==> config.mk <==
export PLATFORM = ihp-sg13g2
export DESIGN_NAME = uart_tx_arbiter
export DESIGN_NICKNAME = d
export VERILOG_FILES = /design/src/rtl/uart_tx_arb_pkg.sv /design/src/rtl/uart_tx_arb_timer.sv /design/src/rtl/uart_tx_arbiter.sv
export SDC_FILE = /design/constraint.sdc
export NUM_CORES = 1
export LEC_CHECK = 0
export ABC_AREA = 1
export BUFFER_PORTS_ARGS = -buffer_cell sg13g2_buf_2
export CAP_MARGIN = 20
export CORE_MARGIN = 17
export CORE_UTILIZATION = 47
export DETAILED_ROUTE_END_ITERATION = 8
export GPL_TIMING_DRIVEN = 0
export PLACE_DENSITY = 0.77
export SYNTH_ARGS = -nofsm -noshare
export SYNTH_HDL_FRONTEND = slang
export SYNTH_SLANG_ARGS = --single-unit
==> constraint.sdc <==
create_clock -name clk -period 0.9 [get_ports clk]
set_input_delay 0.18 -clock clk [delete_from_list [all_inputs] [get_ports clk]]
set_output_delay 0.18 -clock clk [all_outputs]
set_load 0.02 [all_outputs]
==> src/rtl/uart_tx_arb_pkg.sv <==
// Shared types and constants for the two-requester UART transmit arbiter.
// Optional watchdog macro: UART_TX_ARB_TIMEOUT_EN (see uart_tx_arbiter).
package uart_tx_arb_pkg;

    localparam int unsigned NUM_REQ         = 2;
    localparam int unsigned DATA_W          = 8;
    localparam int unsigned TIMER_W         = 16;
    localparam int unsigned DEFAULT_TIMEOUT = 65535;

    typedef enum logic [1:0] {
        IDLE = 2'd0,
        SEND = 2'd1,
        WAIT = 2'd2,
        HOLD = 2'd3
    } state_t;

    // One byte offered by a requester, with its end-of-packet marker.
    typedef struct packed {
        logic              last;
        logic [DATA_W-1:0] data;
    } beat_t;

    // Requester index to one-hot grant vector.
    function automatic logic [NUM_REQ-1:0] req_onehot(input logic idx);
        return NUM_REQ'(1) << idx;
    endfunction

endpackage

==> src/rtl/uart_tx_arb_timer.sv <==
// Watchdog counter for the arbiter's WAIT state.
// Ports:
//   clk, rst   : clock, async active-high reset
//   load       : clear the count (asserted the cycle before WAIT)
//   en         : count this cycle (asserted while in WAIT)
//   limit      : number of counted cycles that constitutes expiry (>= 1)
//   expired_c  : combinational, high in the counted cycle that reaches limit
module uart_tx_arb_timer
    import uart_tx_arb_pkg::*;
(
    input  logic               clk,
    input  logic               rst,
    input  logic               load,
    input  logic               en,
    input  logic [TIMER_W-1:0] limit,
    output logic               expired_c
);

    logic [TIMER_W-1:0] count;

    // count holds the number of already-completed WAIT cycles, so the
    // current cycle is the limit-th one when count == limit - 1.
    assign expired_c = en && (count == limit - TIMER_W'(1));

    always_ff @(posedge clk or posedge rst) begin
        if (rst) begin
            count <= '0;
        end else if (load) begin
            count <= '0;
        end else if (en && !expired_c) begin
            count <= count + TIMER_W'(1);
        end
    end

endmodule

==> src/rtl/uart_tx_arbiter.sv <==
// Packet-atomic round-robin arbiter sharing one UART transmitter between
// two valid/ready byte streams.
// Optional feature macro: UART_TX_ARB_TIMEOUT_EN enables a watchdog that
// aborts a byte whose tx_done never arrives (timeout_err tied 0 otherwise).
// Ports:
//   clk, rst                  : clock, async active-high reset
//   req{0,1}_data/valid/last  : requester byte streams
//   req{0,1}_ready            : combinational accept for each requester
//   tx_data, tx_wr            : byte and one-cycle write strobe to the UART
//   tx_done                   : byte-sent pulse from the UART
//   grant                     : one-hot owner, 00 when idle
//   busy                      : FSM not idle
//   timeout_err               : one-cycle pulse on watchdog abort
module uart_tx_arbiter
    import uart_tx_arb_pkg::*;
#(
    parameter int unsigned TIMEOUT_CYCLES = DEFAULT_TIMEOUT
) (
    input  logic              clk,
    input  logic              rst,
    input  logic [DATA_W-1:0] req0_data,
    input  logic              req0_valid,
    input  logic              req0_last,
    output logic              req0_ready,
    input  logic [DATA_W-1:0] req1_data,
    input  logic              req1_valid,
    input  logic              req1_last,
    output logic              req1_ready,
    output logic [DATA_W-1:0] tx_data,
    output logic              tx_wr,
    input  logic              tx_done,
    output logic [NUM_REQ-1:0] grant,
    output logic              busy,
    output logic              timeout_err
);

    state_t               state, state_d;
    logic                 owner, owner_d;
    logic                 last_grant, last_grant_d;
    logic                 cap_last, cap_last_d;
    logic [DATA_W-1:0]    data_d;
    logic [NUM_REQ-1:0]   grant_d;
    logic                 tx_wr_d, busy_d, timeout_d;
    logic [NUM_REQ-1:0]   ready_c;
    logic [NUM_REQ-1:0]   valid;
    logic                 win;
    logic                 expired_c;
    beat_t                beat [NUM_REQ];

    assign valid   = {req1_valid, req0_valid};
    assign beat[0] = '{last: req0_last, data: req0_data};
    assign beat[1] = '{last: req1_last, data: req1_data};

    // Round-robin pick: on contention the requester that did not finish the
    // previous packet wins; a lone requester always wins.
    assign win = (valid[0] && valid[1]) ? ~last_grant : valid[1];

    // Ready is masked during reset so nothing is accepted while held.
    assign req0_ready = ready_c[0] & ~rst;
    assign req1_ready = ready_c[1] & ~rst;

`ifdef UART_TX_ARB_TIMEOUT_EN
    // Watchdog: cleared while in SEND, counts WAIT cycles.
    uart_tx_arb_timer u_timer (
        .clk       (clk),
        .rst       (rst),
        .load      (state == SEND),
        .en        (state == WAIT),
        .limit     (TIMER_W'(TIMEOUT_CYCLES)),
        .expired_c (expired_c)
    );
`else
    logic unused_timeout;
    assign expired_c      = 1'b0;
    assign unused_timeout = ^TIMER_W'(TIMEOUT_CYCLES);
`endif

    // Next-state and next-output logic.
    always_comb begin
        state_d      = state;
        owner_d      = owner;
        last_grant_d = last_grant;
        cap_last_d   = cap_last;
        data_d       = tx_data;
        timeout_d    = 1'b0;
        ready_c      = '0;

        unique case (state)
            IDLE: begin
                if (|valid) begin
                    owner_d    = win;
                    ready_c    = req_onehot(win);
                    data_d     = beat[win].data;
                    cap_last_d = beat[win].last;
                    state_d    = SEND;
                end
            end
            SEND: begin
                state_d = WAIT;
            end
            WAIT: begin
                // A real tx_done takes precedence over a same-cycle expiry.
                if (tx_done) begin
                    if (cap_last) begin
                        state_d      = IDLE;
                        last_grant_d = owner;
                    end else begin
                        state_d = HOLD;
                    end
                end else if (expired_c) begin
                    state_d      = IDLE;
                    last_grant_d = owner;
                    timeout_d    = 1'b1;
                end
            end
            HOLD: begin
                if (valid[owner]) begin
                    ready_c    = req_onehot(owner);
                    data_d     = beat[owner].data;
                    cap_last_d = beat[owner].last;
                    state_d    = SEND;
                end
            end
            default: begin
                state_d = IDLE;
            end
        endcase

        tx_wr_d = (state_d == SEND);
        busy_d  = (state_d != IDLE);
        grant_d = busy_d ? req_onehot(owner_d) : '0;
    end

    // State and registered outputs.
    always_ff @(posedge clk or posedge rst) begin
        if (rst) begin
            state       <= IDLE;
            owner       <= 1'b0;
            last_grant  <= 1'b1;
            cap_last    <= 1'b0;
            tx_data     <= '0;
            tx_wr       <= 1'b0;
            grant       <= '0;
            busy        <= 1'b0;
            timeout_err <= 1'b0;
        end else begin
            state       <= state_d;
            owner       <= owner_d;
            last_grant  <= last_grant_d;
            cap_last    <= cap_last_d;
            tx_data     <= data_d;
            tx_wr       <= tx_wr_d;
            grant       <= grant_d;
            busy        <= busy_d;
            timeout_err <= timeout_d;
        end
    end

endmodule

==> ihp-sg13g2_excerpts/config.mk <==
# Some lines of ihp-sg13g2/config.mk
# The design's config.mk overrides what is set with ?=.
export DONT_USE_CELLS += \
sg13g2_lgcp_1 \
sg13g2_sighold \
sg13g2_slgcp_1 \
sg13g2_dfrbp_2
export CORE_MARGIN ?= 17.5
export PLACE_DENSITY ?= 0.65
export MIN_ROUTING_LAYER    ?= Metal2
export MAX_ROUTING_LAYER    ?= Metal5
==> ihp-sg13g2_excerpts/tech.lef <==
# Some lines of ihp-sg13g2/lef/sg13g2_tech.lef
LAYER Metal2
  TYPE ROUTING ;
  DIRECTION VERTICAL ;
  PITCH 0.48 ;
  WIDTH 0.20 ;
END Metal2
LAYER Metal3
  TYPE ROUTING ;
  DIRECTION HORIZONTAL ;
  PITCH 0.42 ;
  WIDTH 0.20 ;
END Metal3
LAYER Metal4
  TYPE ROUTING ;
  DIRECTION VERTICAL ;
  PITCH 0.48 ;
  WIDTH 0.20 ;
END Metal4
LAYER Metal5
  TYPE ROUTING ;
  DIRECTION HORIZONTAL ;
  PITCH 0.42 ;
  WIDTH 0.20 ;
END Metal5
# Some lines of ihp-sg13g2/lef/sg13g2_stdcell.lef
SITE CoreSite
  CLASS CORE ;
  SIZE 0.48 BY 3.78 ;
END CoreSite
==> ihp-sg13g2_excerpts/setRC.tcl <==
# Some lines of ihp-sg13g2/setRC.tcl
# Resistance in kohm and capacitance in pF, per um of wire. Final timing uses extracted values instead.
set_layer_rc -layer Metal2 -resistance 2.53519E-03 -capacitance 1.69121E-04
set_layer_rc -layer Metal3 -resistance 1.54329E-03 -capacitance 1.82832E-04
set_layer_rc -layer Metal4 -resistance 6.31424E-04 -capacitance 1.66454E-04
set_layer_rc -layer Metal5 -resistance 6.84051E-04 -capacitance 8.57431E-05
set_wire_rc -signal -resistance 2.07259E-03 -capacitance 1.73072E-04
set_wire_rc -clock -resistance 2.48603E-03 -capacitance 1.44812E-04
==> ihp-sg13g2_excerpts/cells.lib <==
/* An excerpt, not the whole library; the values are those that the flow read. It holds, for a
   selection of cell families, the type with the most total area after synthesis. It also covers
   part of the worst setup path after layout. Some of that path's arcs have their delay table, in
   full. Everything else is left out. */
/* ihp-sg13g2/lib/sg13g2_stdcell_typ_1p20V_25C.lib */
library (sg13g2_stdcell_typ_1p20V_25C) {
  delay_model : table_lookup;
  capacitive_load_unit (1,pf);
  leakage_power_unit : "1pW";
  time_unit : "1ns";
  voltage_unit : "1V";
  nom_temperature : 25;
  nom_voltage : 1.2;
  operating_conditions (sg13g2_stdcell_typ_1p20V_25C) {
    process : 1;
    temperature : 25;
    voltage : 1.2;
  }
  lu_table_template (TIMING_DELAY_7x7ds1) {
    variable_1 : input_net_transition;
    variable_2 : total_output_net_capacitance;
  }
  cell (sg13g2_a21oi_1) {
    area : 9.072;
    cell_leakage_power : 114.477;
    pin (Y) {
      direction : "output";
      function : "!((A1*A2)+B1)";
      max_capacitance : 0.3;
    }
    pin (A1) {
      direction : "input";
      capacitance : 0.00301392;
    }
    pin (A2) {
      direction : "input";
      capacitance : 0.00304949;
    }
    pin (B1) {
      direction : "input";
      capacitance : 0.00287829;
    }
  }
  cell (sg13g2_buf_8) {
    area : 23.5872;
    pin (X) {
      direction : "output";
      function : "A";
      max_capacitance : 2.4;
      timing () {
        related_pin : "A";
        timing_sense : positive_unate;
        timing_type : combinational;
        cell_rise (TIMING_DELAY_7x7ds1) {
          index_1 ("0.0186, 0.0966, 0.174, 0.3294, 0.6408, 1.263, 2.5074");
          index_2 ("0.001, 0.1872, 0.312, 0.5184, 0.864, 1.44, 2.4");
          values ( \
            "0.0558704, 0.128711, 0.172578, 0.244419, 0.365035, 0.565099, 0.898737", \
            "0.0936785, 0.167695, 0.211413, 0.283443, 0.403843, 0.604508, 0.938082", \
            "0.118276, 0.194256, 0.23788, 0.309986, 0.430223, 0.630608, 0.964049", \
            "0.153844, 0.234287, 0.277558, 0.348997, 0.468887, 0.668695, 1.00243", \
            "0.202884, 0.292883, 0.335451, 0.406911, 0.526009, 0.725633, 1.05896", \
            "0.269509, 0.377137, 0.419155, 0.489546, 0.608051, 0.806617, 1.13888", \
            "0.359444, 0.487487, 0.536873, 0.606497, 0.725066, 0.923544, 1.25452" \
          );
        }
      }
    }
    pin (A) {
      direction : "input";
      capacitance : 0.00856578;
    }
  }
  cell (sg13g2_dfrbpq_1) {
    area : 48.9888;
    cell_leakage_power : 510.516;
    pin (Q) {
      direction : "output";
      function : "IQ";
      max_capacitance : 0.3;
    }
    pin (CLK) {
      direction : "input";
      capacitance : 0.00276968;
    }
    pin (D) {
      direction : "input";
      capacitance : 0.00141962;
    }
    pin (RESET_B) {
      direction : "input";
      capacitance : 0.00508666;
    }
    ff (IQ,IQN) {
      clear : "RESET_B'";
      clocked_on : "CLK";
      next_state : "D";
    }
  }
  cell (sg13g2_dfrbpq_2) {
    area : 50.8032;
    pin (Q) {
      direction : "output";
      function : "IQ";
      max_capacitance : 0.6;
      timing () {
        related_pin : "CLK";
        timing_sense : non_unate;
        timing_type : rising_edge;
        cell_rise (TIMING_DELAY_7x7ds1) {
          index_1 ("0.0186, 0.0966, 0.174, 0.3294, 0.6408, 1.263, 2.5074");
          index_2 ("0.001, 0.0468, 0.078, 0.1296, 0.216, 0.36, 0.6");
          values ( \
            "0.167479, 0.239245, 0.282804, 0.354412, 0.474129, 0.673521, 1.006", \
            "0.205028, 0.276785, 0.320311, 0.392013, 0.511729, 0.711206, 1.04357", \
            "0.230715, 0.302456, 0.345941, 0.417511, 0.537241, 0.736556, 1.0695", \
            "0.269105, 0.340814, 0.384362, 0.455974, 0.575667, 0.774967, 1.10725", \
            "0.3243, 0.396061, 0.439583, 0.511148, 0.630938, 0.830225, 1.16242", \
            "0.400433, 0.47233, 0.515871, 0.587529, 0.707205, 0.906748, 1.23883", \
            "0.502744, 0.575123, 0.618683, 0.690349, 0.810033, 1.00941, 1.34157" \
          );
        }
      }
    }
    pin (CLK) {
      direction : "input";
      capacitance : 0.00277906;
    }
    pin (D) {
      direction : "input";
      capacitance : 0.00142328;
    }
    pin (RESET_B) {
      direction : "input";
      capacitance : 0.00513072;
    }
    ff (IQ,IQN) {
      clear : "RESET_B'";
      clocked_on : "CLK";
      next_state : "D";
    }
  }
  cell (sg13g2_inv_1) {
    area : 5.4432;
    cell_leakage_power : 63.0032;
    pin (Y) {
      direction : "output";
      function : "!(A)";
      max_capacitance : 0.3;
    }
    pin (A) {
      direction : "input";
      capacitance : 0.00286745;
    }
  }
  cell (sg13g2_nand2_1) {
    area : 7.2576;
    cell_leakage_power : 81.2456;
    pin (Y) {
      direction : "output";
      function : "!(A*B)";
      max_capacitance : 0.3;
    }
    pin (A) {
      direction : "input";
      capacitance : 0.00288593;
    }
    pin (B) {
      direction : "input";
      capacitance : 0.00297812;
    }
  }
}
# ---- Word-level counts from Yosys, hierarchy flattened
# Cells that the tools add are included.
dict set report word_totals {
  regBits 17
  in_bits 23
  out_inout_bits 15
  word_cells 61
}
dict set report op_classes {
  magnitude_cmp 3
  eq_ne 6
  n_shift 3
  n_mux 28
  bitwise 6
  n_reduce_logical 7
}
# op count
set ops {}
lappend ops {{two-way mux 9 bit} 6}
lappend ops {{two-way mux 8 bit} 2}
lappend ops {{one-hot mux 8 bit (2 select lines)} 1}
lappend ops {{two-way mux 2 bit} 7}
lappend ops {{two-way mux 1 bit} 9}
lappend ops {{one-hot mux 2 bit (4 select lines)} 1}
lappend ops {{AND reduction 3 bit} 2}
lappend ops {{<< shifter 1 x 1 -> 2 bit, first input constant} 3}
lappend ops {{== test 2 x 1 -> 1 bit, second input constant} 2}
lappend ops {{== test 2 bit, second input constant} 2}
lappend ops {{>= comparator 2 bit, second input constant} 2}
lappend ops {{!= test 2 bit, second input constant} 2}
lappend ops {{NOT 1 -> 2 bit} 2}
lappend ops {{one-hot mux 2 bit (2 select lines)} 1}
lappend ops {{nonzero test 2 bit} 2}
lappend ops {{AND 1 bit} 2}
lappend ops {{zero test 2 bit} 1}
lappend ops {{less-than comparator 1 x 2 -> 1 bit, second input constant} 1}
lappend ops {{NOT 1 bit} 2}
lappend ops {{one-hot mux 1 bit (2 select lines)} 1}
lappend ops {{OR reduction 2 bit} 1}
lappend ops {{logical AND 1 bit} 1}

# ---- Logic depth before layout (Yosys ltp)
dict set report depth {
  depth_word 8
  mapped_depth 9
  ltp_nobuf 8
}

# ---- Least setup slack after synthesis
# OpenSTA, ideal clock, no wires.
dict set report synth_path {
  kind {reg-to-output}
  startpoint {register state[1]}
  endpoint {output req1_ready}
  arrival_ps 780
  required_time_ps 720
  slack_ps -60
  path_stages_with_launch 7
  path_buffers 2
  path_cell_list {dfrbpq_1 nand2_2 buf_2 buf_4 inv_1 nand2_1 a21oi_1}
}
dict set report synth_between {
  elab_chain_cells 3
  elab_cells_between_ends 4
  classes_between {1 x eq/ne; 1 x mux; 1 x bitwise; 1 x reduce/logical}
}
# item line_no
set synth_lines {}
lappend synth_lines {{start, declared} uart_tx_arbiter.sv:37} ;# state_t state, state_d;
lappend synth_lines {{start signal, assigned} uart_tx_arbiter.sv:147} ;# state <= state_d;
lappend synth_lines {{== test 2 bit or zero test 2 bit (tied branches)} uart_tx_arbiter.sv:88} ;# unique case (state)
lappend synth_lines {{one-hot mux 2 bit (2 select lines) *} uart_tx_arbiter.sv:88}
lappend synth_lines {{AND 1 bit *} uart_tx_arbiter.sv:60} ;# assign req1_ready = ready_c[1] & ~rst;
lappend synth_lines {{end, declared} uart_tx_arbiter.sv:28} ;# output logic req1_ready,
# Mark *: on every way between the ends. The rest lies on a longest branch, timed or not.

# ---- Final worst setup path
dict set report layout_path {
  startpoint {register state[0]}
  endpoint {output req1_ready}
}
# The elaborated chain is that of the path after synthesis.

# ---- Cells and area after synthesis, for the excerpt's cell types
# lib_cell count total_area_um2
set synth_cells_by_type {}
lappend synth_cells_by_type {dfrbpq_1 17 832.8}
lappend synth_cells_by_type {nand2_1 54 391.9}
lappend synth_cells_by_type {inv_1 29 157.9}
lappend synth_cells_by_type {a21oi_1 12 108.9}
lappend synth_cells_by_type {{other types (14)} 58 535.2}
lappend synth_cells_by_type {{all cells} 170 2026.7}

# ---- Slew, load and delay along the final worst setup path
# Loads are pin plus wire capacitance. Wire resistance can move a delay away from a plain table lookup.
dict set report layout_launch {
  kind {reg-to-output}
  launch_clock_arrival_ns 0.1831
}
# lib_cell pins edges wire_delay_in_ns in_slew_ns load_pF arc_delay_ns t_out_ns
set layout_path_arcs {}
lappend layout_path_arcs {dfrbpq_2 CLK->Q rise->rise 0.0000 0.0602 0.0115 0.2039 0.3871}
lappend layout_path_arcs {nand2_2 B->Y rise->fall 0.0001 0.0374 0.0202 0.0823 0.4695}
lappend layout_path_arcs {buf_8 A->X fall->fall 0.0003 0.0725 0.0206 0.0957 0.5655}
lappend layout_path_arcs {buf_16 A->X fall->fall 0.0001 0.0248 0.0274 0.0706 0.6362}
lappend layout_path_arcs {buf_16 A->X fall->fall 0.0008 0.0212 0.0263 0.0688 0.7059}
lappend layout_path_arcs {buf_16 A->X fall->fall 0.0003 0.0209 0.0309 0.0694 0.7756}
lappend layout_path_arcs {inv_8 A->Y fall->rise 0.0006 0.0217 0.0141 0.0217 0.7979}
lappend layout_path_arcs {nand2_2 B->Y rise->fall 0.0001 0.0154 0.0093 0.0504 0.8485}
lappend layout_path_arcs {a21oi_2 A1->Y fall->rise 0.0001 0.0486 0.0135 0.0900 0.9385}
lappend layout_path_arcs {buf_8 A->X rise->rise 0.0003 0.0822 0.0219 0.0949 1.0337}
dict set report layout_path_end {
  arrival_ns 1.0340
  required_time_ns 0.7200
  slack_ns -0.3140
}

==> metrics.cfg <==
[run_status]
status=finished, violations left
violations=negative setup slack

[layout]
drive_gt1_share_pct=38.6
nNetsFinal=273
antenna_cells=0
final_cell_mix=buf_2 (48), nand2_1 (40), inv_1 (30)
final_common_cell=buf_2
nFillCells=155
multi_input_area_um2=1040
syn_to_final_growth_pct=53.1
fin_cells=251
seq_area_um2=840

[die]
initial_utilization_pct=51.3
rows=16
top_level_ports=38
die_w_um=99.7
tapCellCount=0
coreArea_um2=3950
die_h_um=99.7
die_area_um2=9930

[timing]
fin_worst_skew_ns=0.0102
timing.final.crit_share_pct=135
slew_headroom_pct=90.7
drv_slew=0
hold_viol_final=0
drv_fanout=0
setup_viol=15
fmax_mhz=824
worstMarginPinSlew_ns=0.233
period_needed_ns=1.21
worst_slack_ns=-0.314
rsz0062_at_grt=yes

[routing]
drt_iter0_drc=139
wl_metal4_um=836
wl_metal2_um=2980
metal3_length_um=2390
drc=0
wl_per_cell_um=24.7
viasPerCell=5.76
first_pass_iters=4
route.vias.total=1445
antenna_left=0
totalWireLength_um=6200

[yosys]
seq_area_frac_synth_pct=41.1
yosysTopAreaCell=dfrbpq_1
avgSynthCellArea_um2=11.9
synth_warnings=1
syn-cell-area_um2=2030
yosysTopAreaCellShare_pct=41.1
yosys-top-cells-area=dfrbpq_1 (41%), nand2_1 (19%), nand3_1 (9.4%)
synth-seq-cells=17
synthesis.nets=193
syn_inst=170
synth.distinct_cells=18

[critical_path]
crit_top_cell=buf_16
r2r_cells=9
crit_type=flop to primary output
worst-path-max-fanout=2
cpPeakStageDelay_ns=0.20
cp.arrival_ns=1.03
rrSetupSlack_ns=-0.17
r2r_start=state[0]$_DFF_PP0_
worstReg2RegEnd=tx_data[0]$_DFFE_PP0P_
start_kind=flop
crit_required_ns=0.72
critical-path-slowest-cell=dfrbpq_2
path_cells=nand2_2 -> buf_8 -> buf_16 -> buf_16 -> buf_16 -> inv_8 -> nand2_2 -> a21oi_2 -> buf_8
end_kind=primary output

[cts]
clk_latency_ns=0.18
clock_path_buffers=2
cts_buffers=5
clk_pin_slew_ns=0.06
cts_tree=built
cts.sink_count=17
h-tree-depth=2
root_buffer=buf_2

[placement]
io_buffers=36
hpwl_um=3790
routabilityCongestion=0.513
dp.cells=217

[hold_path]
hold_path_class=input pin to asynchronous set/reset pin

[power_and_ir_drop]
total_power_mw=4.78
p_leak_nw=84.0
irDropWorstVdd_uv=9160
power.density_nw_per_um2=1540

[global_route]
grt_pass1_vias=1399
grt_antenna_before_repair=0
grt_pass1_wl_um=8680
grt_max_degree=9
grt_use_total_pct=8.13
gr-total-overflow=0

[flow_run]
max_cap_violations=0

-- where the power goes --
group	total (mW)	switching, mW	internal, mW
clock	0.284	0.164	0.120
combinational	2.82	1.45	1.37
sequential	1.67	0.123	1.55
total	4.78	1.73	3.04
-- final cells by class --
| type | instances | share of cell area [%] |
|---|---|---|
| repair buffers | 73 | 27.6 |
| flip-flops and latches | 17 | 27.1 |
| clock buffers | 5 | 1.46 |
| plain buffers | 6 | 3.80 |
| clock inverters | 3 | 0.526 |
| inverters | 30 | 5.79 |
| multi-input cells | 116 | 33.5 |
| tie cells | 1 | 0.234 |
-- cells in the mapped netlist --
cell	number
nand2_1	54
inv_1	29
nand3_1	21
dfrbpq_1	17
a21oi_1	12
o21ai_1	11
nor2_1	7
nand2_2	4
buf_2	3
nor2_2	3
buf_4	2
buf_1	1
inv_2	1
nand2b_1	1
nand3b_1	1
nor2b_1	1
nor3_1	1
tielo	1
-- critical path, delay by kind of cell, from the launching register on --
family / cells / cell delay, ns
buf+inv: 6 / 0.42
flops: 1 / 0.20
compound gates: 1 / 0.09
simple gates: 2 / 0.13
-- worst max path at each step --
stage                            end               start  cells after the start  slack, ns
after floorplan           req1_ready  state[1]$_DFF_PP0_                      6       0.01
final                     req1_ready  state[0]$_DFF_PP0_                      9      -0.31
after global placement    req0_ready          req0_valid                      7      -0.13
after CTS                 req1_ready  state[1]$_DFF_PP0_                      9      -0.28
after global routing      req1_ready  state[1]$_DFF_PP0_                      7      -0.37
after detailed placement  req1_ready  state[1]$_DFF_PP0_                      9      -0.43
-- logic make-up after synthesis --
kind of cell           count (synthesis)  share of synthesized area, %
AOI/OAI and AO/OA                     23                          10.3
buffers and inverters                 36                          11.3
DFF                                   17                          41.1
other                                  1                         0.358
and+or+nand+nor                       93                          37.0
-- per-layer routing --
metal   track usage (%)  part of all wire, %
Metal5                0                    0
Metal4             1.65                   13
Metal2             21.8                   48
Metal3             10.7                   39
-- stage by stage --
| step | worst slack [ns] | util, % | cell area [µm²] | TNS (ns) | hold slack (ns) |
|---|---|---|---|---|---|
| 2_1_floorplan | 0.0125 | - | 2040 | 0 | 0.268 |
| 3_3_place_gp | -0.131 | 60.0 | 2370 | -0.676 | 0.279 |
| 3_5_place_dp | -0.432 | 62.0 | 2450 | -3.95 | 0.285 |
| 4_1_cts | -0.280 | 74.3 | 2930 | -1.90 | 0.275 |
| 5_1_grt | -0.375 | 78.6 | 3100 | -3.35 | 0.278 |
| 6_report | -0.314 | 78.6 | 3100 | -2.23 | 0.286 |
-- flip-flops by register name, summed over array words and instances (netlist names) --
register,flops
last_grant,1
owner,1
cap_last,1
tx_wr,1
busy,1
tx_data,8
grant,2
state,2
-- repair_timing --
action	CTS	global route
pin swaps	5	10
gates resized for setup	46	22
hold buffers	0	0
endpoints found under the setup margin	14	16
setup buffers	25	11
Note: power is estimated with default switching activity, not from simulation.
